$ cat src/rtl/hdlverifier_capture_pkg.sv
// Shared definitions for the multi-channel trigger-capture buffer:
// state encoding, depth and channel-select width helpers.
package hdlverifier_capture_pkg;

  localparam logic [2:0] S_IDLE  = 3'd0;
  localparam logic [2:0] S_PRE   = 3'd1;
  localparam logic [2:0] S_ARMED = 3'd2;
  localparam logic [2:0] S_POST  = 3'd3;
  localparam logic [2:0] S_FULL  = 3'd4;

  typedef enum logic [2:0] {
    ST_IDLE  = S_IDLE,
    ST_PRE   = S_PRE,
    ST_ARMED = S_ARMED,
    ST_POST  = S_POST,
    ST_FULL  = S_FULL
  } state_e;

  function automatic int depth_of(input int addr_width);
    return 1 << addr_width;
  endfunction

  function automatic int ch_w_of(input int num_ch);
    return (num_ch > 1) ? $clog2(num_ch) : 1;
  endfunction

endpackage

$ cat src/rtl/hdlverifier_capture_ram.sv
// Simple dual-port sample RAM, one clock, one write and one read port.
// Read data is registered: address in cycle N, data valid in cycle N+1. No stalls.
module hdlverifier_capture_ram
  import hdlverifier_capture_pkg::*;
#(
  parameter int WIDTH      = 32,
  parameter int ADDR_WIDTH = 5
) (
  input  logic                  clk,
  input  logic                  wr_vld,
  input  logic [ADDR_WIDTH-1:0] wr_addr,
  input  logic [WIDTH-1:0]      wr_dat,
  input  logic [ADDR_WIDTH-1:0] rd_addr,
  output logic [WIDTH-1:0]      rd_dat
);

  localparam int DEPTH = depth_of(ADDR_WIDTH);

  logic [WIDTH-1:0] mem [DEPTH];
  logic [WIDTH-1:0] rd_dat_q;

  // Contents are deliberately not reset so a capture survives abort and reset.
  always_ff @(posedge clk) begin
    if (wr_vld) begin
      mem[wr_addr] <= wr_dat;
    end
    rd_dat_q <= mem[rd_addr];
  end

  assign rd_dat = rd_dat_q;

endmodule

$ cat src/rtl/hdlverifier_capture_multi.sv
// Multi-channel trigger capture into a circular RAM with pre-trigger window and decimation.
// Readback latency 2 cycles, one request per cycle; no backpressure, reads honoured only in FULL.
module hdlverifier_capture_multi
  import hdlverifier_capture_pkg::*;
#(
  parameter  int DATA_WIDTH = 8,
  parameter  int NUM_CH     = 4,
  parameter  int ADDR_WIDTH = 5,
  localparam int CH_W       = ch_w_of(NUM_CH)
) (
  input  logic                         clk,
  input  logic                         reset,
  input  logic                         clk_enable,
  input  logic [NUM_CH*DATA_WIDTH-1:0] data,
  input  logic [NUM_CH-1:0]            trigger,
  input  logic [NUM_CH-1:0]            trigger_mask,
  input  logic                         trigger_and,
  input  logic                         trigger_edge,
  input  logic [ADDR_WIDTH-1:0]        trigger_pos,
  input  logic [7:0]                   decim,
  input  logic                         run,
  input  logic                         immediate,
  output logic                         flag_full,
  output logic                         busy,
  output logic [2:0]                   state,
  input  logic                         rd_req,
  input  logic [CH_W-1:0]              rd_ch,
  input  logic [ADDR_WIDTH-1:0]        rd_addr,
  output logic                         rd_valid,
  output logic [DATA_WIDTH-1:0]        rd_data
);

  state_e                  state_q, state_d;
  logic                    run_d1_q, run_d1_d;
  logic [ADDR_WIDTH-1:0]   waddr_q, waddr_d;
  logic [ADDR_WIDTH-1:0]   base_q, base_d;
  logic [ADDR_WIDTH-1:0]   cnt_q, cnt_d;
  logic [ADDR_WIDTH-1:0]   tp_q, tp_d;
  logic [7:0]              dcnt_q, dcnt_d;
  logic [7:0]              decim_q, decim_d;
  logic                    and_q, and_d;
  logic                    edge_q, edge_d;
  logic                    prev_q, prev_d;
  logic [NUM_CH-1:0]       mask_q, mask_d;
  logic                    rd_pend_q, rd_pend_d;
  logic [CH_W-1:0]         rd_ch_q, rd_ch_d;
  logic                    rd_valid_q, rd_valid_d;
  logic [DATA_WIDTH-1:0]   rd_data_q, rd_data_d;

  logic                    capturing;
  logic                    accept;
  logic                    run_rise;
  logic                    cond;
  logic                    hit;
  logic [ADDR_WIDTH:0]     cnt_inc;
  logic [ADDR_WIDTH-1:0]   ram_rd_addr;
  logic [NUM_CH*DATA_WIDTH-1:0] ram_rd_dat;

  // Trigger combiner; an all-zero mask never fires, even in AND mode.
  always_comb begin
    cond = 1'b0;
    if (mask_q != '0) begin
      cond = and_q ? (&(trigger | ~mask_q)) : (|(trigger & mask_q));
    end
    hit = immediate | (edge_q ? (cond & ~prev_q) : cond);
  end

  always_comb begin
    state_d   = state_q;
    run_d1_d  = run;
    waddr_d   = waddr_q;
    base_d    = base_q;
    cnt_d     = cnt_q;
    tp_d      = tp_q;
    dcnt_d    = dcnt_q;
    decim_d   = decim_q;
    and_d     = and_q;
    edge_d    = edge_q;
    prev_d    = prev_q;
    mask_d    = mask_q;
    run_rise  = run & ~run_d1_q;
    capturing = (state_q == ST_PRE) || (state_q == ST_ARMED) || (state_q == ST_POST);
    accept    = capturing && clk_enable && (dcnt_q == '0);
    cnt_inc   = {1'b0, cnt_q} + (ADDR_WIDTH+1)'(1);

    if (capturing && clk_enable) begin
      dcnt_d = (dcnt_q == decim_q) ? '0 : dcnt_q + 8'd1;
    end
    if (accept) begin
      waddr_d = waddr_q + ADDR_WIDTH'(1);
      prev_d  = cond;
    end

    case (state_q)
      ST_IDLE: begin
        waddr_d = '0;
        cnt_d   = '0;
        dcnt_d  = '0;
        prev_d  = 1'b0;
        if (run_rise) begin
          tp_d    = trigger_pos;
          decim_d = decim;
          and_d   = trigger_and;
          edge_d  = trigger_edge;
          mask_d  = trigger_mask;
          state_d = (trigger_pos == '0) ? ST_ARMED : ST_PRE;
        end
      end
      ST_PRE: begin
        if (accept) begin
          if (cnt_inc == {1'b0, tp_q}) begin
            cnt_d   = '0;
            state_d = ST_ARMED;
          end else begin
            cnt_d = cnt_inc[ADDR_WIDTH-1:0];
          end
        end
      end
      ST_ARMED: begin
        if (accept && hit) begin
          cnt_d   = '0;
          state_d = (tp_q == '1) ? ST_FULL : ST_POST;
        end
      end
      ST_POST: begin
        // ~tp_q is DEPTH-1-trigger_pos, the post-trigger sample count.
        if (accept) begin
          if (cnt_inc == {1'b0, ~tp_q}) begin
            state_d = ST_FULL;
          end else begin
            cnt_d = cnt_inc[ADDR_WIDTH-1:0];
          end
        end
      end
      ST_FULL: begin
        state_d = ST_FULL;
      end
      default: begin
        state_d = ST_IDLE;
      end
    endcase

    if ((state_q != ST_IDLE) && !run) begin
      state_d = ST_IDLE;
    end
    // After exactly DEPTH or more writes the next write slot holds the oldest sample.
    if (state_d == ST_FULL) begin
      base_d = waddr_d;
    end
  end

  always_comb begin
    ram_rd_addr = base_q + rd_addr;
    rd_pend_d   = rd_req && (state_q == ST_FULL);
    rd_ch_d     = rd_ch;
    rd_valid_d  = rd_pend_q;
    rd_data_d   = rd_data_q;
    if (rd_pend_q) begin
      rd_data_d = '0;
      for (int c = 0; c < NUM_CH; c++) begin
        if (rd_ch_q == CH_W'(c)) begin
          rd_data_d = ram_rd_dat[c*DATA_WIDTH +: DATA_WIDTH];
        end
      end
    end
  end

  always_ff @(posedge clk) begin
    if (reset) begin
      state_q    <= ST_IDLE;
      run_d1_q   <= 1'b0;
      waddr_q    <= '0;
      base_q     <= '0;
      cnt_q      <= '0;
      tp_q       <= '0;
      dcnt_q     <= '0;
      decim_q    <= '0;
      and_q      <= 1'b0;
      edge_q     <= 1'b0;
      prev_q     <= 1'b0;
      mask_q     <= '0;
      rd_pend_q  <= 1'b0;
      rd_ch_q    <= '0;
      rd_valid_q <= 1'b0;
      rd_data_q  <= '0;
    end else begin
      state_q    <= state_d;
      run_d1_q   <= run_d1_d;
      waddr_q    <= waddr_d;
      base_q     <= base_d;
      cnt_q      <= cnt_d;
      tp_q       <= tp_d;
      dcnt_q     <= dcnt_d;
      decim_q    <= decim_d;
      and_q      <= and_d;
      edge_q     <= edge_d;
      prev_q     <= prev_d;
      mask_q     <= mask_d;
      rd_pend_q  <= rd_pend_d;
      rd_ch_q    <= rd_ch_d;
      rd_valid_q <= rd_valid_d;
      rd_data_q  <= rd_data_d;
    end
  end

  hdlverifier_capture_ram #(
    .WIDTH      (NUM_CH*DATA_WIDTH),
    .ADDR_WIDTH (ADDR_WIDTH)
  ) u_ram (
    .clk     (clk),
    .wr_vld  (accept),
    .wr_addr (waddr_q),
    .wr_dat  (data),
    .rd_addr (ram_rd_addr),
    .rd_dat  (ram_rd_dat)
  );

  assign flag_full = (state_q == ST_FULL);
  assign busy      = capturing;
  assign state     = state_q;
  assign rd_valid  = rd_valid_q;
  assign rd_data   = rd_data_q;

endmodule

$ cat config.mk
export PLATFORM = ihp-sg13g2
export DESIGN_NAME = hdlverifier_capture_multi
export DESIGN_NICKNAME = d
export VERILOG_FILES = /design/src/rtl/hdlverifier_capture_pkg.sv /design/src/rtl/hdlverifier_capture_ram.sv /design/src/rtl/hdlverifier_capture_multi.sv
export SDC_FILE = /design/constraint.sdc
export NUM_CORES = 1
export LEC_CHECK = 0
export BUFFER_PORTS_ARGS = -buffer_cell sg13g2_buf_1
export CORE_UTILIZATION = 56
export DETAILED_ROUTE_END_ITERATION = 10
export PLACE_DENSITY_LB_ADDON = 0.1
export SYNTH_ARGS = -nofsm -noshare
export SYNTH_HDL_FRONTEND = slang
export SYNTH_SLANG_ARGS = --single-unit
$ cat constraint.sdc
create_clock -name clk -period 1.6 [get_ports clk]
set_clock_uncertainty 0.2 [all_clocks]
set_input_delay 0.08 -clock clk [delete_from_list [all_inputs] [get_ports clk]]
set_output_delay 0.08 -clock clk [all_outputs]
set_load 0.005 [all_outputs]
==> results of run 1 <==
-- final timing paths --
kind / from / to / slack (ns) / cells past startpoint
min: data[30] / u_ram.mem[29][30] / 0.09 / 3
min reg2reg: decim_q[5] / decim_q[5] / 0.11 / 2
max reg2reg: base_q[1] / u_ram.rd_dat[7] / -0.30 / 12
max: base_q[1] / u_ram.rd_dat[7] / -0.30 / 12
-- cell usage after synthesis, types with 11 or more instances --
master and instances:
sg13g2_buf_8 57, sg13g2_xor2_1 16, sg13g2_nand2_1 143, sg13g2_inv_1 14, sg13g2_nor3_1 11, sg13g2_o21ai_1 13, sg13g2_buf_1 172, sg13g2_mux4_1 296
sg13g2_dfrbpq_1 1115, sg13g2_and2_1 12, sg13g2_a221oi_1 38, sg13g2_nand3_1 12, sg13g2_buf_4 84, sg13g2_a21oi_1 105, sg13g2_buf_2 99, sg13g2_mux2_1 1027
sg13g2_xnor2_1 18, sg13g2_nor2_1 74, sg13g2_nor2b_1 17
-- flip-flops by register name, summed over array words and instances (netlist names) --
register	cells
tp_q	5
decim_q	8
dcnt_q	8
base_q	5
and_q	1
u_ram.rd_dat	32
waddr_q	5
rd_pend_q	1
edge_q	1
prev_q	1
mask_q	4
run_d1_q	1
cnt_q	5
rd_valid	1
rd_ch_q	2
state	3
u_ram.mem	1024
rd_data	8
-- worst reg2reg max path, stage by stage (launching register included) --
cell	delay (ns)
sg13g2_dfrbpq_2	0.18
sg13g2_a22oi_1	0.15
sg13g2_a221oi_1	0.09
sg13g2_nor4_2	0.22
sg13g2_xor2_1	0.23
sg13g2_buf_8	0.15
sg13g2_buf_1	0.09
sg13g2_buf_8	0.08
sg13g2_buf_16	0.06
sg13g2_buf_8	0.06
sg13g2_mux4_1	0.15
sg13g2_nor2_2	0.06
sg13g2_a221oi_1	0.04
-- power groups by stage --
stage / registers (mW) / clock network, mW / logic, mW
after floorplan: 38.9 / 0 / 2.15
after global placement: 39.1 / 0 / 2.94
after detailed placement: 39.1 / 0 / 2.97
after CTS: 38.8 / 27.2 / 3.26
after global routing: 38.8 / 28.2 / 3.66
final: 38.8 / 27.2 / 3.43
-- layer usage --
layer / part of all wire (%) / global-route usage [%] / up-vias
Metal1: - / - / 16350
Metal2: 55 / 30.24 / 15180
Metal3: 43 / 19.68 / 559
Metal4: 1.9 / 0.1671 / 4
Metal5: 0.014 / 0 / -
-- per-stage QoR --
step,cell area [µm²],std cells
after CTS,124800,5277
after detailed placement,109200,4919
final,126200,5320
after floorplan,103200,4512
after global placement,109200,4919
after global routing,126200,5320
-- final cells by class --
cell class,instances,area [µm²]
multi-input cells,1853,35290
repair buffers,1021,18970
flip-flops and latches,1115,54640
tie cells,1115,8092
inverters,14,76.20
clock buffers,202,9163
fillers,5904,41310
-- cell families after synthesis --
group / count (synthesis)
compound gates: 171
other cells: 1
xor+xnor: 34
mux: 1323
flops: 1115
simple gates: 325
buf+inv: 429
-- what timing repair did --
action / in CTS / in global routing
hold buffers: 87 / 0
pin swaps: 39 / 35
gates resized for setup: 400 / 156
hold endpoints to repair: 871 / 0
setup buffers: 70 / 71
endpoints found under the setup margin: 1067 / 1073
==> results.cfg, run 1 <==
[run_status]
run_status = finished with violations
violations = max-fanout violations, negative setup slack

[layout]
final_common_cell = sg13g2_tiehi
finish.utilization_pct = 75.34
layout_common_cells = sg13g2_tiehi (1115), sg13g2_dfrbpq_1 (1107), sg13g2_mux2_1 (1027)
finish.net_count = 5377
area_growth_syn_to_layout_pct = 33.58
antennaDiodeCount = 0
final_layout_size_suffix_gt1_share_pct = 15.30

[sta]
setup_tns_after_final_layout_ns = -170.30
timing.slew.headroom_pct = 86.77
setup_viol = 1064
timing.final.max_slew_violations = 0
timing.hold.ws_ns = 0.08553
final.period_utilization_pct = 118.8
timing.final.ws_setup_ns = -0.3009
grt_setup_unrepaired = yes
layout_min_cycle_time_ns = 1.901
report.final.hold_viol_count = 0
timing_worst_slew_pin_value_ns = 0.3317
max_clock_freq_mhz = 526.1
number_of_max_fanout_violations_in_the_final_report = 1

[clock_tree]
clock_root_buffer = sg13g2_buf_16
cts_buffer_depth = 4
clock_tree_from_tritoncts = done
cts_made_buffers = 189
clk_transition_reported_paths_ns = 0.03
later_pin_clock_latency_in_the_skew_report_ns = 0.42
htree_levels = 5
cts.sinks = 1115

[power]
p_sw_share_pct = 15.28
netSwitchingPower_mw = 10.60
irDropWorstVdd_mv = 13.89
power.density_nw_per_um2 = 549.7
power.sequential.fraction_pct = 55.9
power.combinational.fraction_pct = 4.9
design_power_total_mw = 69.38
clockPowerShare_pct = 39.1
power.leakage_nw = 3823
cellInternalPower_mw = 58.78

[logic_synthesis]
synth_comb_area_leader = multiplexers
ys_types = 36
ys_ff_latch = 1115
synth_compound_area_share_pct = 1.908
synth_mux_area_share_pct = 31.65
synth_top_cells_by_area = sg13g2_dfrbpq_1 (58%), sg13g2_mux2_1 (20%), sg13g2_mux4_1 (12%), sg13g2_buf_8 (1.4%), sg13g2_buf_1 (1.3%)
post_synth_instance_area_um2 = 94500
synthDominantCellAreaShare_pct = 57.80
syn_avg_cell_area_um2 = 27.81
ys_seq_area_share_pct = 57.80
yosys.area_share.simple_pct = 2.899
yosys.area.top_type = sg13g2_dfrbpq_1
synth_top_flop_cell = sg13g2_dfrbpq_1
yosysWarningCount = 1
synth_xor_xnor_area_share_pct = 0.5222
synthCells = 3398

[grt]
grtUsageTotal_pct = 12.29
grt_antenna_before_repair = 0
grt.overflow.total = 0
via_count_of_the_first_global_routing_pass = 34410
largest_net_degree_at_the_start_of_global_routing = 17
first_pass_grt_wire_length_um = 279500

[critical_path]
critical_path_peak_fanout = 5
setup.worst_path.end_class = flop
critical_path.most_common_cell = sg13g2_buf_8
path_cells = a22oi_1, a221oi_1, nor4_2, xor2_1, buf_8, buf_1, buf_8, buf_16, buf_8, mux4_1, nor2_2, a221oi_1
cp_data_arrival_time_ns = 1.98
crit_path_max_incr_delay_ns = 0.23
timing.critical_path.buf_inv = 5
crit_slowest_cell = sg13g2_xor2_1
timing.setup.critical_path_class = flop to flop
worstPathRequired_ns = 1.68
crit_family = buffers and inverters
critical_path.startpoint_type = flop

[floorplan]
design.die.area_um2 = 198700
core-area_um2 = 167500
nWellTaps = 0
die_height_um = 445.8
std_cell_rows = 108
fp.dieW_um = 445.8
initial_utilization_pct = 56.40
design.portCount = 82

[placed_design]
finalWeightedCongestion = 0.4594
pre_cts_slack_ns = -0.3261
portBuffers = 81
hpwl_um = 139600

[routing]
postRouteWirelength_um = 192500
final_antenna_net_count = 0
metal2_length_um = 105200
initial_drt_markers = 1622
vias_per_cell = 6.032
drc = 0
average_wire_per_cell_in_the_routed_design_um = 36.19
detailedRoute.firstPassIterationCount = 5
routed-wl-metal4_um = 3745
vias = 32090
wl_metal3_um = 83580

[min_path]
min_path_type = input port to flop

[run]
maxCapViolCount = 0
No activity file was read; power rests on OpenSTA's default activity.
==> run 2, diff against run 1 <==
--- a/config.mk
+++ b/config.mk
@@ -9,6 +9,7 @@
 export CORE_UTILIZATION = 56
 export DETAILED_ROUTE_END_ITERATION = 10
 export PLACE_DENSITY_LB_ADDON = 0.1
+export RECOVER_POWER = 25
 export SYNTH_ARGS = -nofsm -noshare
 export SYNTH_HDL_FRONTEND = slang
 export SYNTH_SLANG_ARGS = --single-unit
==> run 2 against run 1 <==
The run still ends with max-fanout violations, negative setup slack unresolved. Worst setup slack worse by 0.0070 ns. Register-to-register slack barely moved. Maximum frequency decreased by 0.36%. Count of clock-buffer cells in the layout is the same. First-iteration DRC count increased by 2.3%. Utilization barely moved. Via count hardly changed. Combinational power hardly changed. Clock power about the same. Sequential power about the same. Hold slack got worse by 0.00052 ns. Cell area is essentially flat. Highest routed layer unchanged.
==> results.cfg, run 2 (synthesis gave the netlist of run 1 again) <==
[layout]
instances_no_fill = 5320
multi_input_comb_area_um2 = 35290
ff_latch_area_um2 = 54640
layout_common_cells = sg13g2_tiehi (1115), sg13g2_dfrbpq_1 (1107), sg13g2_mux2_1 (1027)
area_growth_syn_to_layout_pct = 33.56
finish.utilization_pct = 75.34
final_common_cell = sg13g2_tiehi
antennaDiodeCount = 0
final_layout_size_suffix_gt1_share_pct = 15.23
n_fill_cell = 5906
finish.net_count = 5377
largest_register_ffs = 1024
largest_register = u_ram.mem

[run_status]
run_status = finished with violations
violations = max-fanout violations, negative setup slack

[routing]
initial_drt_markers = 1659
detailedRoute.firstPassIterationCount = 5
postRouteWirelength_um = 192500
final_antenna_net_count = 0
vias = 32070
metal2_length_um = 105300
wl_metal3_um = 83550
routed-wl-metal4_um = 3621
drc = 0
average_wire_per_cell_in_the_routed_design_um = 36.18
vias_per_cell = 6.029

[floorplan]
design.portCount = 82
core-area_um2 = 167500
fp.dieW_um = 445.8
design.die.area_um2 = 198700
initial_utilization_pct = 56.40
std_cell_rows = 108
die_height_um = 445.8
nWellTaps = 0

[run]
maxCapViolCount = 0

[placed_design]
finalWeightedCongestion = 0.4594
portBuffers = 81
hpwl_um = 139600
placed_cells_incl_taps = 4919

[sta]
number_of_max_fanout_violations_in_the_final_report = 1
grt_setup_unrepaired = yes
final.period_utilization_pct = 119.2
setup_viol = 1064
timing.slew.headroom_pct = 81.25
timing.final.ws_setup_ns = -0.3079
setup_tns_after_final_layout_ns = -174.43
timing.hold.ws_ns = 0.08501
layout_min_cycle_time_ns = 1.908
timing_worst_slew_pin_value_ns = 0.4702
report.final.hold_viol_count = 0
max_clock_freq_mhz = 524.1
timing.final.max_slew_violations = 0

[clock_tree]
clk_transition_reported_paths_ns = 0.03
clock_tree_from_tritoncts = done
cts_made_buffers = 189
cts.sinks = 1115
clock_root_buffer = sg13g2_buf_16
later_pin_clock_latency_in_the_skew_report_ns = 0.42
cts_buffer_depth = 4
htree_levels = 5

[critical_path]
r2r.worst_path.cells = 11
critical_path.startpoint_type = flop
setup.worst_path.end_class = flop
worstPathRequired_ns = 1.70
timing.setup.critical_path_class = flop to flop
cp_data_arrival_time_ns = 2.01
critical_path_peak_fanout = 8

[power]
power.density_nw_per_um2 = 549.7
netSwitchingPower_mw = 10.61
clockPowerShare_pct = 39.2
design_power_total_mw = 69.39
irDropWorstVdd_mv = 13.91
power.leakage_nw = 3823
power.sequential.fraction_pct = 55.9
p_sw_share_pct = 15.28
power.combinational.fraction_pct = 4.9
cellInternalPower_mw = 58.78

[min_path]
hold_path_depth = 3
min_path_type = input port to flop

[grt]
grtUsageTotal_pct = 12.29
largest_net_degree_at_the_start_of_global_routing = 17
via_count_of_the_first_global_routing_pass = 34410
first_pass_grt_wire_length_um = 279500
grt_antenna_before_repair = 0
grt.overflow.total = 0
-- run 2: cell types whose count changed in the layout (fill, tap and decap cells not counted) --
cell and change:
sg13g2_buf_4 -1, sg13g2_buf_1 +4, sg13g2_buf_2 -3
-- run 2: metrics by stage --
step                      instance area (µm²)  worst slack [ns]
final                                  126200           -0.3079
after global routing                   126200           -0.4509
after CTS                              124800           -0.2979
after detailed placement               109200           -0.3261
after global placement                 109200           -0.3528
after floorplan                        103200          -0.05519
-- run 2: worst paths after layout --
| check | from | slack (ns) | to |
|---|---|---|---|
| max | dcnt_q[7] | -0.31 | u_ram.mem[30][29] |
| min | data[30] | 0.09 | u_ram.mem[29][30] |
| max reg2reg | dcnt_q[7] | -0.31 | u_ram.mem[30][29] |
| min reg2reg | decim_q[5] | 0.11 | decim_q[5] |
-- run 2: power by group through the flow --
stage | clock network (mW) | logic (mW) | registers [mW]
after floorplan | 0 | 2.15 | 38.9
after global placement | 0 | 2.94 | 39.1
after detailed placement | 0 | 2.97 | 39.1
after CTS | 27.2 | 3.26 | 38.8
after global routing | 28.2 | 3.66 | 38.8
final | 27.2 | 3.43 | 38.8
-- run 2: repair_timing --
| item | in CTS | in global routing |
|---|---|---|
| hold buffers | 87 | 0 |
| cloned | 0 | 0 |
| hold endpoints to repair | 871 | 0 |
| setup buffers | 70 | 71 |
| endpoints found under the setup margin | 1067 | 1073 |
| gates resized for setup | 400 | 156 |
| pin swaps | 39 | 35 |
-- run 2: layer usage --
metal / GRT usage, % / share of wire (%) / vias to the layer above
Metal5: 0 / 0.029 / -
Metal4: 0.1671 / 1.9 / 10
Metal3: 19.68 / 43 / 544
Metal2: 30.24 / 55 / 15170
Metal1: - / - / 16350
-- run 2: layout make-up --
cell class                 count  share of cell area [%]
sequential                  1115                   43.29
multi-input combinational   1853                   27.96
tie                         1115                   6.411
timing repair buffer        1021                   15.02
clock buffer                 202                   7.259
inverter                      14                 0.06038
-- run 2: worst max-delay path, stage by stage, from the launching register on --
cell and delay, ns:
sg13g2_dfrbpq_2 0.18, sg13g2_nor4_2 0.17, sg13g2_and2_2 0.18, sg13g2_nand2_2 0.09, sg13g2_buf_8 0.09, sg13g2_nor2_2 0.07
sg13g2_nand2_2 0.16, sg13g2_nor2_2 0.17, sg13g2_buf_16 0.15, sg13g2_buf_2 0.09, sg13g2_buf_8 0.07, sg13g2_mux2_1 0.15
==> run 3, diff against run 2 <==
--- a/config.mk
+++ b/config.mk
@@ -6,7 +6,7 @@
 export NUM_CORES = 1
 export LEC_CHECK = 0
 export BUFFER_PORTS_ARGS = -buffer_cell sg13g2_buf_1
-export CORE_UTILIZATION = 56
+export CORE_UTILIZATION = 50
 export DETAILED_ROUTE_END_ITERATION = 10
 export PLACE_DENSITY_LB_ADDON = 0.1
 export RECOVER_POWER = 25
==> run 3 against run 2 <==
The run still ends with max-fanout violations, negative setup slack unresolved. Via count down 1.3%. Combinational power up 2%. Count of clock-buffer cells in the layout stayed put. Largest cell class unchanged.
==> results.cfg, run 3 (synthesis gave the netlist of run 1 again) <==
[layout]
final_layout_size_suffix_gt1_share_pct = 16.03
area_growth_syn_to_layout_pct = 34.35
antennaDiodeCount = 0
largest_register = u_ram.mem
largest_register_ffs = 1024
final_common_cell = sg13g2_tiehi
instances_no_fill = 5347
finish.net_count = 5404
layout_common_cells = sg13g2_tiehi (1115), sg13g2_dfrbpq_1 (1106), sg13g2_mux2_1 (1027)

[grt]
largest_net_degree_at_the_start_of_global_routing = 17
via_count_of_the_first_global_routing_pass = 34310
grt_antenna_before_repair = 1
first_pass_grt_wire_length_um = 278700
grtUsageTotal_pct = 11.05
grt.overflow.total = 0

[clock_tree]
cts_buffer_depth = 4
clock_root_buffer = sg13g2_buf_16
clk_transition_reported_paths_ns = 0.02
cts.sinks = 1115
cts_made_buffers = 189
htree_levels = 5
later_pin_clock_latency_in_the_skew_report_ns = 0.41
clock_tree_from_tritoncts = done

[routing]
drc = 0
initial_drt_markers = 1437
average_wire_per_cell_in_the_routed_design_um = 35.98
vias = 31650
final_antenna_net_count = 0
postRouteWirelength_um = 192400
detailedRoute.firstPassIterationCount = 5
vias_per_cell = 5.919

[power]
netSwitchingPower_mw = 10.65
design_power_total_mw = 69.51
power.leakage_nw = 4966
cellInternalPower_mw = 58.85
power.combinational.fraction_pct = 5.0
clockPowerShare_pct = 39.2
power.sequential.fraction_pct = 55.8
power.density_nw_per_um2 = 547.5
p_sw_share_pct = 15.33
irDropWorstVdd_mv = 8.486

[sta]
final.period_utilization_pct = 117.2
grt_setup_unrepaired = yes
timing_worst_slew_pin_value_ns = 0.3186
timing.final.ws_setup_ns = -0.2747
max_clock_freq_mhz = 533.4
timing.slew.headroom_pct = 87.30
layout_min_cycle_time_ns = 1.875
timing.final.max_slew_violations = 0
report.final.hold_viol_count = 0
setup_viol = 1071
number_of_max_fanout_violations_in_the_final_report = 1

[floorplan]
std_cell_rows = 114
design.portCount = 82
core-area_um2 = 187200
design.die.area_um2 = 220700
die_height_um = 469.7
initial_utilization_pct = 50.48
nWellTaps = 0
fp.dieW_um = 469.7

[critical_path]
setup.worst_path.end_class = flop
worstPathRequired_ns = 1.69
r2r.worst_path.cells = 10
path_cells = nor4_2, and2_2, nand4_1, buf_1, buf_8, nand2b_2, buf_2, buf_8, buf_16, mux2_1
worstSetupPathDepth = 10
crit_path_max_incr_delay_ns = 0.20
timing.setup.critical_path_class = flop to flop
critical_path.most_common_cell = sg13g2_buf_8
critical_path_peak_fanout = 7
crit_slowest_cell = sg13g2_and2_2
timing.critical_path.buf_inv = 5
cp_data_arrival_time_ns = 1.96
critical_path.startpoint_type = flop
crit_family = simple AND/OR/NAND/NOR gates

[min_path]
min_path_type = flop to flop
hold_path_depth = 2

[placed_design]
pre_cts_slack_ns = -0.6349
portBuffers = 81
placed_cells_incl_taps = 4929
finalWeightedCongestion = 0.4671
hpwl_um = 142300

[run]
maxCapViolCount = 0

[run_status]
violations = max-fanout violations, negative setup slack
run_status = finished with violations
[run 3: cell types whose count changed in the layout (fill, tap and decap cells not counted), moves of 3 or more]
cell and delta:
sg13g2_a21oi_2 +13, sg13g2_a21oi_1 -13, sg13g2_nand2_2 +23, sg13g2_nand2_1 -23, sg13g2_buf_16 +13, sg13g2_buf_2 +19, sg13g2_buf_1 +11, sg13g2_buf_4 -18
sg13g2_dlygate4sd3_1 +3
[run 3: power groups by stage]
stage | Sequential [mW] | Combinational, mW | Clock (mW)
global route | 38.8 | 3.77 | 28.4
CTS | 38.8 | 3.32 | 27.3
detailed placement | 39.1 | 3.00 | 0
global placement | 39.1 | 2.99 | 0
finish | 38.8 | 3.51 | 27.2
floorplan | 38.9 | 2.15 | 0
[run 3: worst paths after layout]
kind,from,end,slack [ns]
setup / recovery,dcnt_q[6],u_ram.mem[27][20],-0.27
hold / removal,edge_q,edge_q,0.10
hold reg to reg,edge_q,edge_q,0.10
setup reg to reg,dcnt_q[6],u_ram.mem[27][20],-0.27
[run 3: worst reg2reg max path, stage delays in order (launching register included)]
cell and delay (ns):
sg13g2_dfrbpq_2 0.18, sg13g2_nor4_2 0.18, sg13g2_and2_2 0.20, sg13g2_nand4_1 0.20, sg13g2_buf_1 0.14, sg13g2_buf_8 0.09, sg13g2_nand2b_2 0.14, sg13g2_buf_2 0.11
sg13g2_buf_8 0.09, sg13g2_buf_16 0.08, sg13g2_mux2_1 0.13
[run 3: metal layers]
metal / vias to the layer above / wire length, µm / global-route usage (%) / part of all wire, %
Metal5: - / 12 / 0 / 0.0062
Metal4: 2 / 3985 / 0.2895 / 2.1
Metal3: 423 / 87050 / 18.29 / 45
Metal2: 14790 / 101300 / 26.31 / 53
Metal1: 16440 / - / - / -
[run 3: what timing repair did]
item | CTS | global route
pin swaps | 50 | 62
endpoints found under the setup margin | 1067 | 1080
hold endpoints to repair | 976 | 0
hold buffers | 90 | 0
setup buffers | 60 | 90
resized for setup | 335 | 266
[run 3: cell type report]
| class | instances | area, µm² |
|---|---|---|
| fill | 7655 | 60230 |
| sequential | 1115 | 54640 |
| tie | 1115 | 8092 |
| inverter | 14 | 78.02 |
| clock buffer | 202 | 9163 |
| timing repair buffer | 1048 | 19560 |
| multi-input combinational | 1853 | 35430 |
[run 3: metrics by stage]
stage	area (µm²)	hold slack [ns]	utilization, %	TNS (ns)
after CTS	123700	0.006503	66.11	-169.80
after detailed placement	109200	0.03555	58.33	-201.36
after global placement	109200	0.03143	58.31	-200.20
after global routing	127000	0.04577	67.82	-340.89
final	127000	0.1045	67.82	-205.41
after floorplan	103200	-0.02987	-	-13.53
